This design was run with modified .lib files in place of the original ASAP7 PDK's. Gate delays, capacitances and power were changed (see the excerpt below), so these are not the results of the original ASAP7. The PDK's .lef, .gds and wire RC files are unchanged.

===== config.mk =====
export PLATFORM = asap7
export DESIGN_NAME = imm_narrow_unit
export DESIGN_NICKNAME = d
export VERILOG_FILES = /design/src/rtl/imm_narrow_pkg.sv /design/src/rtl/narrow_fifo2.sv /design/src/rtl/imm_narrow_unit.sv
export SDC_FILE = /design/constraint.sdc
export NUM_CORES = 1
export LEC_CHECK = 0
export BC_NLDM_LIB_FILES = /design/modified/asap7sc7p5t_AO_RVT_FF_nldm_211120.lib /design/modified/asap7sc7p5t_INVBUF_RVT_FF_nldm_220122.lib /design/modified/asap7sc7p5t_OA_RVT_FF_nldm_211120.lib /design/modified/asap7sc7p5t_SIMPLE_RVT_FF_nldm_211120.lib /design/modified/asap7sc7p5t_SEQ_RVT_FF_nldm_220123.lib
export BUFFER_PORTS_ARGS = -buffer_cell BUFx4_ASAP7_75t_R
export CAP_MARGIN = 20
export CORE_ASPECT_RATIO = 2
export CORE_MARGIN = 1.5
export CORE_UTILIZATION = 55
export CORNER = BC
export DETAILED_ROUTE_END_ITERATION = 10
export GPL_ROUTABILITY_DRIVEN = 0
export MAX_ROUTING_LAYER = M5
export PLACE_DENSITY_LB_ADDON = 0.1
export SYNTH_ARGS = -nofsm -noshare
export SYNTH_HDL_FRONTEND = slang
export SYNTH_SLANG_ARGS = --single-unit

===== constraint.sdc =====
# times in ps, capacitances in fF
create_clock -name clk -period 360 [get_ports clk]
set_input_delay 54 -clock clk [delete_from_list [all_inputs] [get_ports clk]]
set_output_delay 54 -clock clk [all_outputs]
set_load 2 [all_outputs]

===== src/rtl/imm_narrow_pkg.sv =====
// Shared widths and the output entry record for the immediate narrowing unit.
package imm_narrow_pkg;
    localparam int IN_W_DEF  = 32;
    localparam int OUT_W_DEF = 16;
    localparam int CNT_W_DEF = 16;

    typedef struct packed {
        logic [OUT_W_DEF-1:0] data;
        logic                 ovf;
    } entry_t;

    localparam int ENTRY_W = $bits(entry_t);
endpackage


===== src/rtl/narrow_fifo2.sv =====
// Two-entry FIFO of packed entry records; reports occupancy and exposes the head entry.
module narrow_fifo2
    import imm_narrow_pkg::*;
#(
    parameter int W = ENTRY_W
) (
    input  logic         clk,
    input  logic         reset,
    input  logic         push_i,
    input  logic [W-1:0] wdata_i,
    input  logic         pop_i,
    output logic [W-1:0] head_o,
    output logic [1:0]   count_o
);
    logic [W-1:0] mem_q [2];
    logic         wr_q, wr_d;
    logic         rd_q, rd_d;
    logic [1:0]   count_q, count_d;

    always_comb begin
        wr_d    = push_i ? ~wr_q : wr_q;
        rd_d    = pop_i  ? ~rd_q : rd_q;
        count_d = count_q;
        case ({push_i, pop_i})
            2'b10:   count_d = count_q + 2'd1;
            2'b01:   count_d = count_q - 2'd1;
            default: count_d = count_q;
        endcase
    end

    always_ff @(posedge clk) begin
        if (reset) begin
            wr_q    <= 1'b0;
            rd_q    <= 1'b0;
            count_q <= 2'd0;
        end else begin
            wr_q    <= wr_d;
            rd_q    <= rd_d;
            count_q <= count_d;
        end
    end

    // Storage carries no reset; validity is tracked by count_q alone.
    always_ff @(posedge clk) begin
        if (push_i) mem_q[wr_q] <= wdata_i;
    end

    assign head_o  = mem_q[rd_q];
    assign count_o = count_q;
endmodule


===== src/rtl/imm_narrow_unit.sv =====
// Narrows IN_W-bit words to OUT_W-bit immediates with overflow flag and counter.
// Define SATURATE_EN to clamp overflowing words instead of truncating them.
module imm_narrow_unit
    import imm_narrow_pkg::*;
#(
    parameter int IN_W  = IN_W_DEF,
    parameter int OUT_W = OUT_W_DEF,
    parameter int CNT_W = CNT_W_DEF
) (
    input  logic             clk,
    input  logic             reset,
    input  logic             in_valid,
    output logic             in_ready,
    input  logic [IN_W-1:0]  in_data,
    input  logic             in_unsigned,
    output logic             out_valid,
    input  logic             out_ready,
    output logic [OUT_W-1:0] out_data,
    output logic             out_ovf,
    output logic [CNT_W-1:0] ovf_count,
    input  logic             ovf_clear
);
    typedef struct packed {
        logic [OUT_W-1:0] data;
        logic             ovf;
    } ent_t;

    logic             fit;
    logic [OUT_W-1:0] narrowed;
    ent_t             push_ent, head_ent;
    logic [1:0]       count;
    logic             accept, pop;
    logic [CNT_W-1:0] cnt_q, cnt_d;

`ifdef SATURATE_EN
    function automatic logic [OUT_W-1:0] sat_narrow(input logic [IN_W-1:0] d,
                                                    input logic uns, input logic ok);
        if (ok)  return d[OUT_W-1:0];
        if (uns) return '1;
        return d[IN_W-1] ? {1'b1, {(OUT_W-1){1'b0}}} : {1'b0, {(OUT_W-1){1'b1}}};
    endfunction
`endif

    always_comb begin
        if (in_unsigned) fit = (in_data[IN_W-1:OUT_W] == '0);
        else             fit = (in_data[IN_W-1:OUT_W-1] == '0) || (in_data[IN_W-1:OUT_W-1] == '1);
`ifdef SATURATE_EN
        narrowed = sat_narrow(in_data, in_unsigned, fit);
`else
        narrowed = in_data[OUT_W-1:0];
`endif
        push_ent.data = narrowed;
        push_ent.ovf  = ~fit;
    end

    assign in_ready  = (count != 2'd2);
    assign out_valid = (count != 2'd0);
    assign accept    = in_valid & in_ready;
    assign pop       = out_valid & out_ready;

    narrow_fifo2 #(.W($bits(ent_t))) u_fifo (
        .clk     (clk),
        .reset   (reset),
        .push_i  (accept),
        .wdata_i (push_ent),
        .pop_i   (pop),
        .head_o  (head_ent),
        .count_o (count)
    );

    // Stale FIFO storage is masked so the outputs read zero whenever nothing is buffered.
    assign out_data = out_valid ? head_ent.data : '0;
    assign out_ovf  = out_valid & head_ent.ovf;

    always_comb begin
        cnt_d = cnt_q;
        if (ovf_clear)                              cnt_d = '0;
        else if (accept && !fit && (cnt_q != '1))   cnt_d = cnt_q + 1'b1;
    end

    always_ff @(posedge clk) begin
        if (reset) cnt_q <= '0;
        else       cnt_q <= cnt_d;
    end

    assign ovf_count = cnt_q;
endmodule


===== asap7_excerpts/config.mk =====
# From asap7/config.mk (excerpt)
# A value set with ?= is a default, which the design's own settings replace.
export DONT_USE_CELLS          = *x1p*_ASAP7* *xp*_ASAP7*
export DONT_USE_CELLS          += SDF* ICG*
export IO_PLACER_H             ?= M4
export IO_PLACER_V             ?= M5
export MIN_ROUTING_LAYER       ?= M2
export MIN_CLK_ROUTING_LAYER   ?= M4
export MAX_ROUTING_LAYER       ?= M7

===== asap7_excerpts/tech.lef =====
# From asap7/lef/asap7_tech_1x_201209.lef (excerpt)
LAYER M2
  TYPE ROUTING ;
  DIRECTION HORIZONTAL ;
  WIDTH 0.018 ;
  PITCH 0.045 0.036 ;
END M2
LAYER M3
  TYPE ROUTING ;
  DIRECTION VERTICAL ;
  PITCH 0.036 ;
  WIDTH 0.018 ;
END M3
LAYER M4
  TYPE ROUTING ;
  DIRECTION HORIZONTAL ;
  PITCH 0.048 ;
  WIDTH 0.024 ;
END M4
LAYER M5
  TYPE ROUTING ;
  DIRECTION VERTICAL ;
  PITCH 0.048 ;
  WIDTH 0.024 ;
END M5
LAYER M6
  TYPE ROUTING ;
  DIRECTION HORIZONTAL ;
  PITCH 0.064 ;
  WIDTH 0.032 ;
END M6
LAYER M7
  TYPE ROUTING ;
  DIRECTION VERTICAL ;
  PITCH 0.064 ;
  WIDTH 0.032 ;
  TYPE ROUTING ;
  DIRECTION VERTICAL ;
END M7
# From asap7/lef/asap7sc7p5t_28_R_1x_220121a.lef (excerpt)
SITE asap7sc7p5t
  CLASS CORE ;
  SIZE 0.054 BY 0.270 ;
END asap7sc7p5t

===== asap7_excerpts/setRC.tcl =====
# From asap7/setRC.tcl (excerpt)
# Resistance in kohm and capacitance in fF, per um of wire. Final timing uses extracted values instead.
set_layer_rc -layer M2 -resistance 4.62311E-02 -capacitance 1.84542E-01
set_layer_rc -layer M3 -resistance 3.63251E-02 -capacitance 1.53955E-01
set_layer_rc -layer M4 -resistance 2.03083E-02 -capacitance 1.89434E-01
set_layer_rc -layer M5 -resistance 1.93005E-02 -capacitance 1.71593E-01
set_layer_rc -layer M6 -resistance 1.18619E-02 -capacitance 1.76146E-01
set_layer_rc -layer M7 -resistance 1.25311E-02 -capacitance 1.47030E-01
set_wire_rc -signal -resistance 3.23151E-02 -capacitance 1.73323E-01
set_wire_rc -clock -resistance 5.13971E-02 -capacitance 1.44549E-01

===== asap7_excerpts/modified/cells.lib =====
/* modified .lib (not the original values) */
/* An excerpt, not the whole library; the values are the modified ones that the flow read. It holds,
   for a selection of cell families, the type with the most total area after synthesis (run 1). It
   also covers part of the worst setup path after layout (run 1). Delay tables are given for some
   arcs of that path, cut to the rows and columns near its slews and loads. Of an arc's conditions,
   only those that set its delay on the path are kept. Further tables are examples, with their first
   few index points only. Units and nominal conditions, the same in each file, are given once. Other
   cells, attributes and tables are omitted. */
/* /design/modified/asap7sc7p5t_AO_RVT_FF_nldm_211120.lib (modified) */
library (asap7sc7p5t_AO_RVT_FF_nldm_211120) {
  delay_model : table_lookup;
  capacitive_load_unit (1,ff);
  leakage_power_unit : "1pW";
  time_unit : "1ps";
  voltage_unit : "1V";
  nom_voltage : 0.77;
  lu_table_template (delay_template_7x7_x1) {
    variable_1 : input_net_transition;
    variable_2 : total_output_net_capacitance;
  }
  power_lut_template (power_template_7x7_x1) {
    variable_1 : input_transition_time;
    variable_2 : total_output_net_capacitance;
  }
  cell (AO21x1_ASAP7_75t_R) {
    area : 0.08748;
    leakage_power () {
      value : 35.2665;
    }
    pin (Y) {
      direction : output;
      function : "(A1 * A2) + (B)";
      max_capacitance : 46.08;
      timing () {
        related_pin : "A1";
        timing_sense : positive_unate;
        timing_type : combinational;
        cell_rise (delay_template_7x7_x1) {
          index_1 ("5, 10");
          index_2 ("0.72, 1.44");
          values ( \
            "16.6124, 19.6771", \
            "17.7953, 20.8649" \
          );
        }
      }
      internal_power () {
        related_pin : "B";
        when : "(!A1 * !A2)";
        rise_power (power_template_7x7_x1) {
          index_1 ("5, 10");
          index_2 ("0.72, 1.44, 2.88");
          values ( \
            "0.240407, 0.251716, 0.261525", \
            "0.228863, 0.23817, 0.248322" \
          );
        }
      }
    }
    pin (A1) {
      direction : input;
      capacitance : 0.496006;
    }
    pin (A2) {
      direction : input;
      capacitance : 0.507338;
    }
    pin (B) {
      direction : input;
      capacitance : 0.50757;
    }
  }
}
/* /design/modified/asap7sc7p5t_INVBUF_RVT_FF_nldm_220122.lib (modified) */
library (asap7sc7p5t_INVBUF_RVT_FF_nldm_211120) {
  lu_table_template (delay_template_7x7_x1) {
    variable_1 : input_net_transition;
    variable_2 : total_output_net_capacitance;
  }
  cell (BUFx2_ASAP7_75t_R) {
    area : 0.0729;
    leakage_power () {
      value : 42.6195;
    }
    pin (Y) {
      direction : output;
      function : "A";
      max_capacitance : 92.16;
    }
    pin (A) {
      direction : input;
      capacitance : 0.438552;
    }
  }
  cell (BUFx4_ASAP7_75t_R) {
    area : 0.10206;
    pin (Y) {
      direction : output;
      function : "A";
      max_capacitance : 184.32;
      timing () {
        related_pin : "A";
        timing_sense : positive_unate;
        timing_type : combinational;
        cell_fall (delay_template_7x7_x1) {
          index_1 ("5, 10, 20");
          index_2 ("2.88, 5.76");
          values ( \
            "27.8525, 31.6232", \
            "30.0658, 33.9055", \
            "35.1649, 38.9822" \
          );
        }
      }
    }
    pin (A) {
      direction : input;
      capacitance : 0.442294;
    }
  }
  cell (INVx1_ASAP7_75t_R) {
    area : 0.04374;
    leakage_power () {
      value : 16.3081;
    }
    pin (Y) {
      direction : output;
      function : "!A";
      max_capacitance : 46.08;
      timing () {
        related_pin : "A";
        timing_sense : negative_unate;
        timing_type : combinational;
        cell_rise (delay_template_7x7_x1) {
          index_1 ("5, 10");
          index_2 ("0.72, 1.44, 2.88");
          values ( \
            "6.12619, 8.45559, 13.0169", \
            "7.86955, 10.4392, 14.98" \
          );
        }
      }
    }
    pin (A) {
      direction : input;
      capacitance : 0.758925;
    }
  }
}
/* /design/modified/asap7sc7p5t_OA_RVT_FF_nldm_211120.lib (modified) */
library (asap7sc7p5t_OA_RVT_FF_nldm_211120) {
  lu_table_template (delay_template_7x7_x1) {
    variable_1 : input_net_transition;
    variable_2 : total_output_net_capacitance;
  }
  cell (OA211x2_ASAP7_75t_R) {
    area : 0.11664;
    leakage_power () {
      value : 87.896;
    }
    pin (Y) {
      direction : output;
      function : "(A1 * B * C) + (A2 * B * C)";
      max_capacitance : 92.16;
      timing () {
        related_pin : "B";
        timing_sense : positive_unate;
        timing_type : combinational;
        when : "(A1 * A2 * C)";
        cell_fall (delay_template_7x7_x1) {
          index_1 ("40, 80");
          index_2 ("1.44, 2.88, 5.76");
          values ( \
            "63.6843, 68.5534, 76.385", \
            "83.2481, 88.493, 96.7077" \
          );
        }
      }
    }
    pin (A1) {
      direction : input;
      capacitance : 0.470814;
    }
    pin (A2) {
      direction : input;
      capacitance : 0.496265;
    }
    pin (B) {
      direction : input;
      capacitance : 0.380205;
    }
    pin (C) {
      direction : input;
      capacitance : 0.389117;
    }
  }
}
/* /design/modified/asap7sc7p5t_SIMPLE_RVT_FF_nldm_211120.lib (modified) */
library (asap7sc7p5t_SIMPLE_RVT_FF_nldm_250407) {
  lu_table_template (delay_template_7x7) {
    variable_1 : input_net_transition;
    variable_2 : total_output_net_capacitance;
  }
  power_lut_template (power_template_7x7) {
    variable_1 : input_transition_time;
    variable_2 : total_output_net_capacitance;
  }
  cell (AND3x1_ASAP7_75t_R) {
    area : 0.08748;
    cell_leakage_power : 43.2031;
    leakage_power () {
      value : 43.2031;
    }
    pin (Y) {
      direction : output;
      function : "(A * B * C)";
      max_capacitance : 46.08;
      timing () {
        related_pin : "A";
        timing_sense : positive_unate;
        timing_type : combinational;
        cell_rise (delay_template_7x7) {
          index_1 ("5, 10");
          index_2 ("0.72, 1.44");
          values ( \
            "24.3723, 28.3334", \
            "26.3153, 30.2544" \
          );
        }
      }
    }
    pin (A) {
      direction : input;
      capacitance : 0.516124;
    }
    pin (B) {
      direction : input;
      capacitance : 0.483833;
    }
    pin (C) {
      direction : input;
      capacitance : 0.509879;
    }
  }
  cell (NAND2x1_ASAP7_75t_R) {
    area : 0.08748;
    cell_leakage_power : 27.7487;
    leakage_power () {
      value : 27.7487;
    }
    pin (Y) {
      direction : output;
      function : "(!A) + (!B)";
      max_capacitance : 46.08;
      internal_power () {
        related_pin : "B";
        rise_power (power_template_7x7) {
          index_1 ("5, 10, 20");
          index_2 ("0.72, 1.44");
          values ( \
            "0.290071, 0.317141", \
            "0.264562, 0.288048", \
            "0.255544, 0.269594" \
          );
        }
      }
    }
    pin (A) {
      direction : input;
      capacitance : 0.798445;
    }
    pin (B) {
      direction : input;
      capacitance : 0.799607;
    }
  }
  cell (NAND2x2_ASAP7_75t_R) {
    area : 0.1458;
    pin (Y) {
      direction : output;
      function : "(!A) + (!B)";
      max_capacitance : 92.16;
      timing () {
        related_pin : "A";
        timing_sense : negative_unate;
        timing_type : combinational;
        cell_fall (delay_template_7x7) {
          index_1 ("40, 80, 160");
          index_2 ("5.76, 11.52, 23.04, 46.08");
          values ( \
            "23.4588, 34.0588, 52.7746, 88.3359", \
            "28.3086, 41.3405, 62.8736, 100.439", \
            "32.8697, 50.3085, 77.211, 120.551" \
          );
        }
      }
    }
    pin (A) {
      direction : input;
      capacitance : 1.55333;
    }
    pin (B) {
      direction : input;
      capacitance : 1.6441;
    }
  }
  cell (NOR2x1_ASAP7_75t_R) {
    area : 0.08748;
    cell_leakage_power : 25.6888;
    leakage_power () {
      value : 25.6888;
    }
    pin (Y) {
      direction : output;
      function : "(!A * !B)";
      max_capacitance : 46.08;
      timing () {
        related_pin : "A";
        timing_sense : negative_unate;
        timing_type : combinational;
        cell_rise (delay_template_7x7) {
          index_1 ("5, 10, 20");
          index_2 ("0.72, 1.44, 2.88");
          values ( \
            "9.26698, 11.8471, 16.8934", \
            "10.9315, 13.594, 18.6655", \
            "13.076, 16.2504, 21.8857" \
          );
        }
      }
    }
    pin (A) {
      direction : input;
      capacitance : 0.958707;
    }
    pin (B) {
      direction : input;
      capacitance : 0.971687;
    }
  }
  cell (OR4x1_ASAP7_75t_R) {
    area : 0.10206;
    cell_leakage_power : 40.9741;
    leakage_power () {
      value : 40.9741;
    }
    pin (Y) {
      direction : output;
      function : "(A) + (B) + (C) + (D)";
      max_capacitance : 46.08;
      timing () {
        related_pin : "A";
        timing_sense : positive_unate;
        timing_type : combinational;
        cell_rise (delay_template_7x7) {
          index_1 ("5, 10");
          index_2 ("0.72, 1.44");
          values ( \
            "11.2774, 13.6059", \
            "12.8887, 15.22" \
          );
        }
      }
    }
    pin (A) {
      direction : input;
      capacitance : 0.683207;
    }
    pin (B) {
      direction : input;
      capacitance : 0.638191;
    }
    pin (C) {
      direction : input;
      capacitance : 0.636827;
    }
    pin (D) {
      direction : input;
      capacitance : 0.655661;
    }
  }
}
/* /design/modified/asap7sc7p5t_SEQ_RVT_FF_nldm_220123.lib (modified) */
library (asap7sc7p5t_SEQ_RVT_FF_nldm_220123) {
  lu_table_template (delay_template_7x7) {
    variable_1 : input_net_transition;
    variable_2 : total_output_net_capacitance;
  }
  power_lut_template (passive_power_template_7x1) {
    variable_1 : input_transition_time;
  }
  cell (DFFHQNx1_ASAP7_75t_R) {
    area : 0.2916;
    leakage_power () {
      value : 66.3071;
    }
    pin (QN) {
      direction : output;
      function : "IQN";
      max_capacitance : 46.08;
      timing () {
        related_pin : "CLK";
        timing_sense : non_unate;
        timing_type : rising_edge;
        cell_rise (delay_template_7x7) {
          index_1 ("20, 40");
          index_2 ("5.76, 11.52");
          values ( \
            "65.2729, 83.9426", \
            "69.6123, 88.2818" \
          );
        }
      }
    }
    pin (CLK) {
      direction : input;
      capacitance : 0.50635;
      internal_power () {
        when : "(!D * !QN)";
        fall_power (passive_power_template_7x1) {
          index_1 ("5, 10, 20");
          values ( \
            "1.28469, 1.27432, 1.26509" \
          );
        }
      }
    }
    pin (D) {
      direction : input;
      capacitance : 0.602709;
    }
    ff (IQN,IQNN) {
      clocked_on : "CLK";
      next_state : "!D";
    }
  }
}

Results with the modified .lib:
== After elaboration in Yosys (flattened, before gate mapping) ==
Memories as Yosys holds them, arrays and structs flattened. A register that Yosys moved wholly into a read port is not among the register bits.
Index checks and enable logic that the tools add are counted.

* Bitwise gates (word level): 6
* Multiply operators: 0
* Add/subtract/negate cells: 3
* Divide/modulo/power cells: 0
* Equality and inequality tests: 5
* Reductions and logical operators: 9
* Order comparisons: 0
* Shift-type cells: 0
* Multiplexer cells: 7

{| class="wikitable"
|+ Operators with widths
! operator !! count
|-
| $eq 17x17->1 const B || 1
|-
| $logic_not 17->1 || 1
|-
| $add 16x1->16 const B || 1
|-
| $logic_not 16->1 || 1
|-
| $mux 16 || 1
|-
| $ne 16x16->1 const B || 1
|-
| $mux 1 || 5
|-
| $pmux 2 s2 || 1
|-
| $reduce_bool 2->1 || 2
|-
| $and 1x1->1 || 3
|-
| $not 1->1 || 3
|-
| $add 2x1->2 const B || 1
|-
| $eq 2x1->1 const B || 1
|-
| $eq 2x2->1 const B || 1
|-
| $logic_and 1x1->1 || 2
|-
| $ne 2x2->1 const B || 1
|-
| $reduce_or 2->1 || 1
|-
| $sub 2x1->2 const B || 1
|-
| $logic_not 1->1 || 1
|-
| $logic_or 1x1->1 || 1
|}

* Output and inout bits: 35
* Memory bits (read-only): 0
* Logic and storage cells: 35
* Bits in registers: 20
* Memory bits (writable): 34
* Memories kept: 1
* Input port bits: 38
* Bits in latches: 0

{| class="wikitable"
|+ Memories
! memory !! depth !! width !! rd ports !! clocked after Yosys merged registers in !! wr ports !! line !! text
|-
| u_fifo.mem_q || 2 || 17 || 1 || 1 || 1 || narrow_fifo2.sv:15 || <nowiki>logic [W-1:0] mem_q [2];</nowiki>
|}

== Depth between registers and ports, before layout ==
Gate-level depths: netlist (run 1).

* Word-level depth: 6
* Gate-level depth with buffers: 8
* Mapped depth without buffers: 5

== Hierarchy ==
From an unflattened synthesis (run 1), not the netlist that was laid out.

* Cells, all modules: 341
* Area total of the unflattened synthesis: 42.195 um^2

{| class="wikitable"
|+ Modules (own cells, without submodules)
! module !! area each (um^2) !! cells an instance !! instances !! seq. area each (um^2)
|-
| narrow_fifo2 || 25.063 || 193 || 1 || 11.372
|-
| imm_narrow_unit || 17.132 || 148 || 1 || 4.666
|}

== Worst setup path before layout (run 1) ==
Ideal clock, no wire load.

* Path type: reg2reg
* Start: reg cnt_q[0] (netlist: ovf_count[0])
* End: reg cnt_q[11] (netlist: ovf_count[11])
* Required time: 342.4 ps
* Cell stages (with the launch flop): 7
* Library setup time: 17.6 ps
* Clock period less this slack: 267.0 ps
* Path slack: 93.0 ps
* Data arrival time: 249.4 ps
* Path buffers: 1
* Path through: DFFHQNx1 -> OR4x2 -> NOR3x2 -> AND4x2 -> AND3x4 -> OA211x2 -> BUFx6f

* Cells in the longest elaborated chain, start to end: 2
* Elaborated cells between the ends (all ways): 3
* Those cells by class: 1 x add/sub; 1 x eq/ne; 1 x reduce/logical

{| class="wikitable"
|+ RTL lines
! what !! line !! text
|-
| start: declaration || imm_narrow_unit.sv:33 || <nowiki>logic [CNT_W-1:0] cnt_q, cnt_d;</nowiki>
|-
| start signal: assignment || imm_narrow_unit.sv:83 || <nowiki>else cnt_q <= cnt_d;</nowiki>
|-
| parallel branches: the longest is 2 deep, another holds $add 16x1->16 || n/a ||
|}

Parallel ways; which one is timed is not known.
A chain may end at the register's enable or synchronous reset.

== Worst setup path after layout (run 1) ==
* Start: reg u_fifo.count_q[0] (netlist: u_fifo.count_o[0])
* End: out out_data[15]

* Cells in the longest elaborated chain, start to end: 2

{| class="wikitable"
|+ RTL lines
! what !! line !! text
|-
| start: declaration || narrow_fifo2.sv:18 || <nowiki>logic [1:0] count_q, count_d;</nowiki>
|-
| start signal: assignment || narrow_fifo2.sv:39 || <nowiki>count_q <= count_d;</nowiki>
|-
| $reduce_bool 2->1 || imm_narrow_unit.sv:57 || <nowiki>assign out_valid = (count != 2'd0);</nowiki>
|-
| $mux 16 || imm_narrow_unit.sv:72 || <nowiki>assign out_data = out_valid ? head_ent.data : '0;</nowiki>
|-
| end: declaration || imm_narrow_unit.sv:18 || <nowiki>output logic [OUT_W-1:0] out_data,</nowiki>
|}

No other way between the ends.

== The excerpt's cells in the synthesized netlist (run 1) ==
{| class="wikitable"
|+ Cells by type
! cell !! count !! area (um^2)
|-
| DFFHQNx1 || 55 || 16.038
|-
| NAND2x1 || 40 || 3.499
|-
| AO21x1 || 32 || 2.799
|-
| BUFx2 || 33 || 2.406
|-
| OA211x2 || 20 || 2.333
|-
| NOR2x1 || 23 || 2.012
|-
| INVx1 || 41 || 1.793
|-
| AND3x1 || 13 || 1.137
|-
| OR4x1 || 7 || 0.714
|-
| types not in the excerpt (24) || 74 || 8.704
|-
| total || 338 || 41.436
|}

== Cell delays on the worst setup path of the routed design (run 1) ==
With extracted wires. A load is pins plus wire; the timer also models wire resistance, so a delay can differ from the table's value at that load.

* Path type: reg2out
* Clock arrival at the launching flip-flop: 66.3 ps

{| class="wikitable"
|+ Arcs
! cell !! timing arc !! edges !! wire delay to the input (ps) !! slew at the input (ps) !! fanout !! load capacitance (fF) !! arc delay (ps) !! arrival at the output (ps)
|-
| DFFHQNx1 || CLK->QN || rise->rise || 0.0 || 34.0 || 8 || 7.20 || 72.4 || 138.6
|-
| NAND2x2 || A->Y || rise->fall || 1.5 || 60.7 || 20 || 12.35 || 37.4 || 177.6
|-
| OA211x2 || B->Y || fall->fall || 4.5 || 61.5 || 1 || 0.68 || 71.5 || 253.6
|-
| BUFx4 || A->Y || fall->fall || 0.1 || 17.5 || 1 || 2.19 || 32.9 || 286.6
|}

* Data arrival time: 286.9 ps
* Required time: 306.0 ps
* Path slack: 19.1 ps

Results with the modified .lib:
==> results of run 1 <==
worst paths after layout:
kind,start,end,slack [ps]
worst max-delay path,u_fifo.count_o[0],out_data[15],19
worst min-delay path,reset,u_fifo.count_o[1],4
worst min register to register,ovf_count[15],ovf_count[15],52
worst max register to register,u_fifo.count_o[1],u_fifo.mem_q[0][4],81
power by group:
group          leakage (nW)  internal (W)  switching [W]
registers              3.75      0.000486      0.0000205
logic                  11.2      0.000111      0.0000511
clock network         0.492     0.0000977      0.0000785
total                  15.4      0.000694       0.000150
registers in the layout, summed over array words and instances (netlist names), named ones only:
| signal | count |
|---|---|
| ovf_count | 16 |
| u_fifo.count_o | 2 |
| u_fifo.mem_q | 34 |
| u_fifo.rd_q | 1 |
| u_fifo.wr_q | 1 |
through the flow:
| step | instances | util, % | instance area, µm² | power, W |
|---|---|---|---|---|
| 6_report | 472 | 67.18 | 49.81 | 0.0008440 |
| 5_1_grt | 472 | 67.18 | 49.81 | 0.0008628 |
| 4_1_cts | 472 | 67.18 | 49.81 | 0.0008473 |
| 3_5_place_dp | 464 | 65.55 | 48.60 | 0.0006837 |
| 3_3_place_gp | 464 | 65.55 | 48.60 | 0.0006821 |
| 2_1_floorplan | 338 | - | 41.44 | 0.0006508 |
layout make-up:
class | instances | area, µm²
clock buffer | 6 | 0.9477
clock inverter | 2 | 0.2041
fill | 422 | 24.33
inverter | 41 | 1.793
multi-input combinational | 204 | 20.67
sequential | 55 | 16.04
tap | 90 | 2.624
timing repair buffer | 74 | 7.523
what timing repair did:
| item | CTS | global route |
|---|---|---|
| endpoints found under the setup margin | 17 | 17 |
| resized for setup | 1 | 0 |
| setup buffers | 0 | 0 |
| pin swaps | 0 | 1 |
cells in the final DEF, fill, tap and decap left out, drive strengths merged:
master  synthesis  final
AND2            4      4
AOI221          1      1
OR5             3      3
DFFHQN         55     55
OR3             7      7
OR4            10     10
AOI22           1      1
INV            41     43
OAI22           1      1
BUF            38     80
AND5            3      3
NOR3            3      3
OA21           19     19
AOI21           9      9
OR2             2      2
NAND3           1      1
OA211          20     20
OAI21           1      1
AO21           32     32
NOR2           23     23
AO22            1      1
AO31            2      2
NAND2          40     40
AND3           14     14
AND4            7      7
metal layers:
layer / wire length (µm) / track usage [%] / part of all wire, % / vias to the layer above
M5: 81 / 4.510 / 11 / 0
M1: - / - / - / 1210
M4: 43 / 2.485 / 5.6 / 53
M2: 247 / 11.85 / 32 / 1484
M7: 0 / - / 0 / -
M6: 0 / - / 0 / 0
M3: 397 / 14.89 / 52 / 128
cells by family (layout without fill, tap and decap cells):
logic type | after synthesis | after routing | synth area share (%)
and+or+nand+nor | 117 | 117 | 27.20
AOI/OAI and AO/OA | 87 | 87 | 22.55
buffers and inverters | 79 | 123 | 11.54
DFF | 55 | 55 | 38.71
==> results.sh, run 1 <==
export IMPL_synth_top_area_share_pct=38.71
export IMPL_p_per_area_mw_per_mm2=16950
export IMPL_fmaxAchievable_mhz=2934
export IMPL_cts_buffer_depth=2
export IMPL_syn_area_um2=41.44
export IMPL_cp_arrival_ps=287
export IMPL_synth_seq_cells=55
export IMPL_wl_per_cell_um=1.629
export IMPL_ys_async_sr_fraction_pct=0
export IMPL_row_count=45
export IMPL_setup_tns_ps=0
export IMPL_yosysTopAreaCell="DFFHQNx1"
export IMPL_setup_viol=0
export IMPL_drt_initial_drc_count=32
export IMPL_cp_end_kind="output pin"
export IMPL_die_x_um=9.137
export IMPL_fin_nets=419
export IMPL_die_area_um2=139.6
export IMPL_wirelength_um=769
export IMPL_hold_ws_ps=3.528
export IMPL_overflow=0
export IMPL_period_minus_slack_ps=340.9
export IMPL_grt_max_degree=36
export IMPL_cpPeakStageDelay_ps=72
export IMPL_synthTopCellsByCount="DFFHQNx1 (55), INVx1 (41), NAND2x1 (40)"
export IMPL_hold_path_class="input port to flip-flop"
export IMPL_drive_above_1_share_pct=36.13
export IMPL_syn_inst=338
export IMPL_rsz0062_at_grt="no"
export IMPL_route_detailed_drc=0
export IMPL_max_cap_viol_count=0
export IMPL_pre_cts_slack_ps=43.34
export IMPL_finalHoldViolations=0
export IMPL_n_antenna_cell=0
export IMPL_critPathSlowestCell="DFFHQNx1"
export IMPL_vias_per_cell=6.091
export IMPL_cts_buffers=5
export IMPL_ys_top_cells_by_area="DFFHQNx1 (39%), NAND2x1 (8.4%), AO21x1 (6.8%), BUFx2 (5.8%), OA211x2 (5.6%)"
export IMPL_grt_first_pass_wirelength_um=1272
export IMPL_path_depth=3
export IMPL_ant_nets=0
export IMPL_critical_path_class="flip-flop to output pin"
export IMPL_layout_setup_ws_ps=19.15
export IMPL_cts_tree="built"
export IMPL_cts_hold_buf=0
export IMPL_synth_most_common_cell="DFFHQNx1"
export IMPL_h_tree_depth=2
export IMPL_clk_latency_ps=67
export IMPL_clkSinkCount=55
export IMPL_die_height_um=15.27
export IMPL_drt_pass1_iterations=3
export IMPL_via_count=2875
export IMPL_startpoint_type="flip-flop"
export IMPL_status="finished, final reports clean"
export IMPL_crit_buf_inv=1
export IMPL_initial_core_util_pct=55.89
export IMPL_path_cells="NAND2x2 > OA211x2 > BUFx4"
export IMPL_yosys_most_used_dff="DFFHQNx1"
export IMPL_coreArea_um2=74.14
export IMPL_fin_crit_sh_pct=94.68
export IMPL_area_growth_pct=20.20
export IMPL_fin_worst_skew_ps=5.414
export IMPL_grt_pass1_vias=2963
export IMPL_port_buffers=72
export IMPL_clk_pin_slew_ps=35
export IMPL_yosysSeqAreaShare_pct=38.71
export IMPL_path_max_fanout=20
export IMPL_rr_worst_depth=5
export IMPL_slew_headroom_pct=52.53
export IMPL_tightest_slew_ps=151.9
export IMPL_clockRootBuffer="BUFx4"
export IMPL_hold_path_depth=2
export IMPL_syn_area_per_cell_um2=0.1226
export IMPL_dp_hpwl_um=599.8
export IMPL_crit_required_ps=306
export IMPL_yosysWarnings=1
export IMPL_worst_path_dominant_cell_family="flip-flops"
export IMPL_syn_nets=376
export IMPL_p_leak_nw=15.44
export IMPL_ir_drop_uv=3819
export IMPL_io_pins=73
export IMPL_finalMaxSlewViolations=0
export IMPL_synthDistinctLibCells=33
export IMPL_groute_usage_overall_pct=9.007
No activity file was read; power rests on OpenSTA's default activity.
==> run 2: changes to the inputs <==
- CORE_UTILIZATION: 55 -> 30
Results with the modified .lib:
==> results.sh, run 2 (synthesized netlist as in run 1, its figures left out) <==
export IMPL_status="finished, final reports clean"
export IMPL_p_leak_nw=15.68
export IMPL_wirelength_um=899
export IMPL_die_x_um=11.31
export IMPL_port_buffers=72
export IMPL_clkSinkCount=55
export IMPL_ir_drop_uv=3480
export IMPL_finalMaxSlewViolations=0
export IMPL_fmaxAchievable_mhz=2949
export IMPL_multi_input_area_um2=20.67
export IMPL_row_count=61
export IMPL_final_core_utilization_pct=37.63
export IMPL_max_cap_viol_count=0
export IMPL_p_per_area_mw_per_mm2=17270
export IMPL_route_detailed_drc=0
export IMPL_seq_area_um2=16.04
export IMPL_grt_max_degree=36
export IMPL_io_pins=73
export IMPL_path_max_fanout=20
export IMPL_wl_per_cell_um=1.780
export IMPL_top_register="u_fifo.mem_q"
export IMPL_slew_headroom_pct=62.72
export IMPL_n_antenna_cell=0
export IMPL_vias_per_cell=5.774
export IMPL_layout_setup_ws_ps=20.93
export IMPL_initial_core_util_pct=30.45
export IMPL_final_cell_mix="BUFx4 (77), DFFHQNx1 (55), INVx1 (41)"
export IMPL_pre_cts_slack_ps=49.56
export IMPL_drt_initial_drc_count=45
export IMPL_hold_path_class="input port to flip-flop"
export IMPL_die_height_um=19.62
export IMPL_finalHoldViolations=0
export IMPL_cts_hold_buf=0
export IMPL_overflow=0
export IMPL_tightest_slew_ps=119.3
export IMPL_setup_tns_ps=0
export IMPL_final_cells=505
export IMPL_die_area_um2=221.9
export IMPL_critical_path_class="flip-flop to output pin"
export IMPL_drive_above_1_share_pct=36.29
export IMPL_startpoint_type="flip-flop"
export IMPL_groute_usage_overall_pct=6.533
export IMPL_drt_pass1_iterations=4
export IMPL_crit_required_ps=306
export IMPL_clockRootBuffer="BUFx4"
export IMPL_cp_arrival_ps=285
export IMPL_coreArea_um2=136.1
export IMPL_cts_buffer_depth=2
export IMPL_hold_ws_ps=4.571
export IMPL_fin_nets=420
export IMPL_area_growth_pct=23.58
export IMPL_final_common_cell="BUFx4"
export IMPL_rsz0062_at_grt="no"
export IMPL_clk_pin_slew_ps=33
export IMPL_cp_end_kind="output pin"
export IMPL_h_tree_depth=2
export IMPL_fillers=707
export IMPL_largest_register_ffs=34
export IMPL_cts_tree="built"
export IMPL_via_count=2916
export IMPL_clk_latency_ps=66
export IMPL_cts_buffers=5
export IMPL_fin_worst_skew_ps=3.977
export IMPL_ant_nets=0
export IMPL_fin_crit_sh_pct=94.19
export IMPL_post_place_cells=497
export IMPL_period_minus_slack_ps=339.1
export IMPL_grt_first_pass_wirelength_um=1398
export IMPL_setup_viol=0
export IMPL_grt_pass1_vias=2992
export IMPL_dp_hpwl_um=694.8
==> run 2: cell type report <==
class | instances | share of cell area, %
Timing Repair Buffer | 75 | 14.98
Tap cell | 122 | 6.948
Sequential cell | 55 | 31.32
Clock inverter | 1 | 0.1708
Multi-Input combinational cell | 204 | 40.38
Inverter | 41 | 3.502
Clock buffer | 7 | 2.705
==> run 2: repair_timing <==
action                                  4_1_cts  5_1_grt
setup buffers                                 0        0
pin swaps                                     0        1
cloned                                        0        0
gates resized for setup                       1        0
endpoints found under the setup margin       17       12
==> run 2: layer usage <==
| metal | wire, µm | up-vias | track usage [%] |
|---|---|---|---|
| M7 | 0 | - | - |
| M6 | 0 | 0 | - |
| M5 | 87 | 0 | 3.303 |
| M4 | 44 | 54 | 1.292 |
| M3 | 463 | 125 | 10.80 |
| M2 | 304 | 1525 | 8.951 |
| M1 | - | 1212 | - |
==> run 2: path summary, 6_finish.rpt <==
path	start	endpoint	slack [ps]	cells after the start
worst max-delay path	u_fifo.count_o[0]	out_data[15]	21	3
worst min-delay path	reset	u_fifo.count_o[1]	5	2
worst max register to register	u_fifo.count_o[1]	u_fifo.mem_q[1][4]	74	5
worst min register to register	ovf_count[9]	ovf_count[9]	54	1
==> run 2: stage by stage <==
stage | area [µm²] | power, W
after floorplan | 41.44 | 0.0006508
after global placement | 49.67 | 0.0006846
after detailed placement | 49.67 | 0.0006851
after CTS | 51.21 | 0.0008912
after global routing | 51.21 | 0.0009042
final | 51.21 | 0.0008844
==> run 2: worst max-delay path, cell delays in order (launching register included) <==
cell,delay (ps)
DFFHQNx1,72
NAND2x2,37
OA211x2,71
BUFx4,33
==> run 2: power by group <==
group / internal [W] / switching, W / leakage, nW
logic: 0.000111 / 0.0000518 / 11.3
clock network: 0.000138 / 0.0000783 / 0.667
registers: 0.000486 / 0.0000204 / 3.75
==> run 3: changes to the inputs <==
- MAX_ROUTING_LAYER: M5 -> default
- PLACE_DENSITY: default -> 0.53
- PLACE_DENSITY_LB_ADDON: 0.1 -> default
Results with the modified .lib:
==> results.sh, run 3 (synthesized netlist as in run 1, its figures left out) <==
export IMPL_rsz0062_at_grt="no"
export IMPL_hold_path_class="input port to flip-flop"
export IMPL_rr_worst_depth=5
export IMPL_tightest_slew_ps=157.2
export IMPL_path_max_fanout=20
export IMPL_largest_register_ffs=34
export IMPL_hold_path_depth=2
export IMPL_fin_crit_sh_pct=93.82
export IMPL_clockRootBuffer="BUFx4"
export IMPL_fin_nets=419
export IMPL_dpl_cell_area_um2=49.53
export IMPL_grt_max_degree=36
export IMPL_initial_core_util_pct=30.45
export IMPL_clk_latency_ps=66
export IMPL_worstReg2RegEnd="u_fifo.mem_q[0][4]"
export IMPL_cts_hold_buf=0
export IMPL_cp_end_kind="output pin"
export IMPL_h_tree_depth=2
export IMPL_cts_tree="built"
export IMPL_ir_drop_uv=3296
export IMPL_drt_pass1_iterations=3
export IMPL_grt_pass1_vias=2793
export IMPL_groute_usage_overall_pct=4.815
export IMPL_post_place_cells=496
export IMPL_setup_viol=0
export IMPL_fillers=712
export IMPL_area_growth_pct=22.17
export IMPL_path_cells="NAND2x2 > OA211x2 > BUFx4"
export IMPL_die_area_um2=221.9
export IMPL_wl_per_cell_um=1.724
export IMPL_drive_above_1_share_pct=35.96
export IMPL_route_detailed_drc=0
export IMPL_fin_area_um2=50.62
export IMPL_grt_first_pass_wirelength_um=1369
export IMPL_cts_buffers=5
export IMPL_p_leak_nw=15.39
export IMPL_overflow=0
export IMPL_rr_startpoint="u_fifo.count_o[1]"
export IMPL_cp_arrival_ps=284
export IMPL_vias_per_cell=5.740
export IMPL_wirelength_um=867
export IMPL_top_register="u_fifo.mem_q"
export IMPL_row_count=61
export IMPL_ant_nets=0
export IMPL_finalMaxSlewViolations=0
export IMPL_via_count=2887
export IMPL_p_per_area_mw_per_mm2=16460
export IMPL_die_height_um=19.62
export IMPL_fmaxAchievable_mhz=2961
export IMPL_finalHoldViolations=0
export IMPL_drt_initial_drc_count=35
export IMPL_status="finished, final reports clean"
export IMPL_rrSetupSlack_ps=81
export IMPL_fin_worst_skew_ps=4.194
export IMPL_p_total_w=0.0008331
export IMPL_crit_end="out_data[0]"
export IMPL_final_cell_mix="BUFx4 (77), DFFHQNx1 (55), INVx1 (41)"
export IMPL_crit_start="u_fifo.count_o[0]"
export IMPL_port_buffers=72
export IMPL_postCtsSetupBuffers=0
export IMPL_cts_buffer_depth=2
export IMPL_die_x_um=11.31
export IMPL_hp_start="reset"
export IMPL_setup_tns_ps=0
export IMPL_final_cells=503
export IMPL_io_pins=73
export IMPL_coreArea_um2=136.1
export IMPL_slew_headroom_pct=50.89
export IMPL_critical_path_class="flip-flop to output pin"
export IMPL_dp_hpwl_um=676.1
export IMPL_critPathSlowestCell="OA211x2"
export IMPL_clkSinkCount=55
export IMPL_cpPeakStageDelay_ps=72
export IMPL_n_antenna_cell=0
export IMPL_clk_pin_slew_ps=31
export IMPL_startpoint_type="flip-flop"
export IMPL_final_common_cell="BUFx4"
export IMPL_period_minus_slack_ps=337.7
export IMPL_max_cap_viol_count=0
export IMPL_crit_required_ps=306
run 3: critical path: cells and delay by family (launching register included):
kind	cells	cell delay, ps
AOI/OAI and AO/OA	1	72
DFF	1	71
and+or+nand+nor	1	39
buffers and inverters	1	33
run 3: where the power goes:
group / internal (W) / switching [W]
Clock: 0.0000917 / 0.0000731
Combinational: 0.000111 / 0.0000515
Sequential: 0.000485 / 0.0000206
run 3: per-layer routing:
metal	track usage [%]	wire [µm]	up-vias
M1	-	-	1209
M2	9.033	289	1495
M3	10.33	455	129
M4	1.643	58	54
M5	2.382	63	0
M6	0	0	0
M7	0	0	-
run 3: worst min path at each step:
stage,end
global placement,ovf_count[9]
floorplan,ovf_count[15]
finish,u_fifo.count_o[1]
global route,u_fifo.count_o[1]
CTS,u_fifo.count_o[1]
detailed placement,ovf_count[15]
run 3: per-stage QoR:
step                      hold slack, ps  util, %  setup slack, ps
after floorplan                    47.69        -            92.99
after global placement             49.98    36.40            54.86
after detailed placement           50.64    36.40            49.94
after CTS                          5.598    37.20            9.427
after global routing               4.386    37.20            9.267
final                              6.816    37.20            22.27
run 3: cell type report:
cell class | instances | area [µm²] | share of cell area (%)
clock buffer | 6 | 0.9477 | 1.872
clock inverter | 1 | 0.08748 | 0.1728
inverter | 41 | 1.793 | 3.543
multi-input combinational | 204 | 20.67 | 40.84
sequential | 55 | 16.04 | 31.68
tap | 122 | 3.558 | 7.028
timing repair buffer | 74 | 7.523 | 14.86
run 3: timing repair:
item,in CTS,in global routing
resized for setup,1,0
pin swaps,0,1
endpoints found under the setup margin,17,9
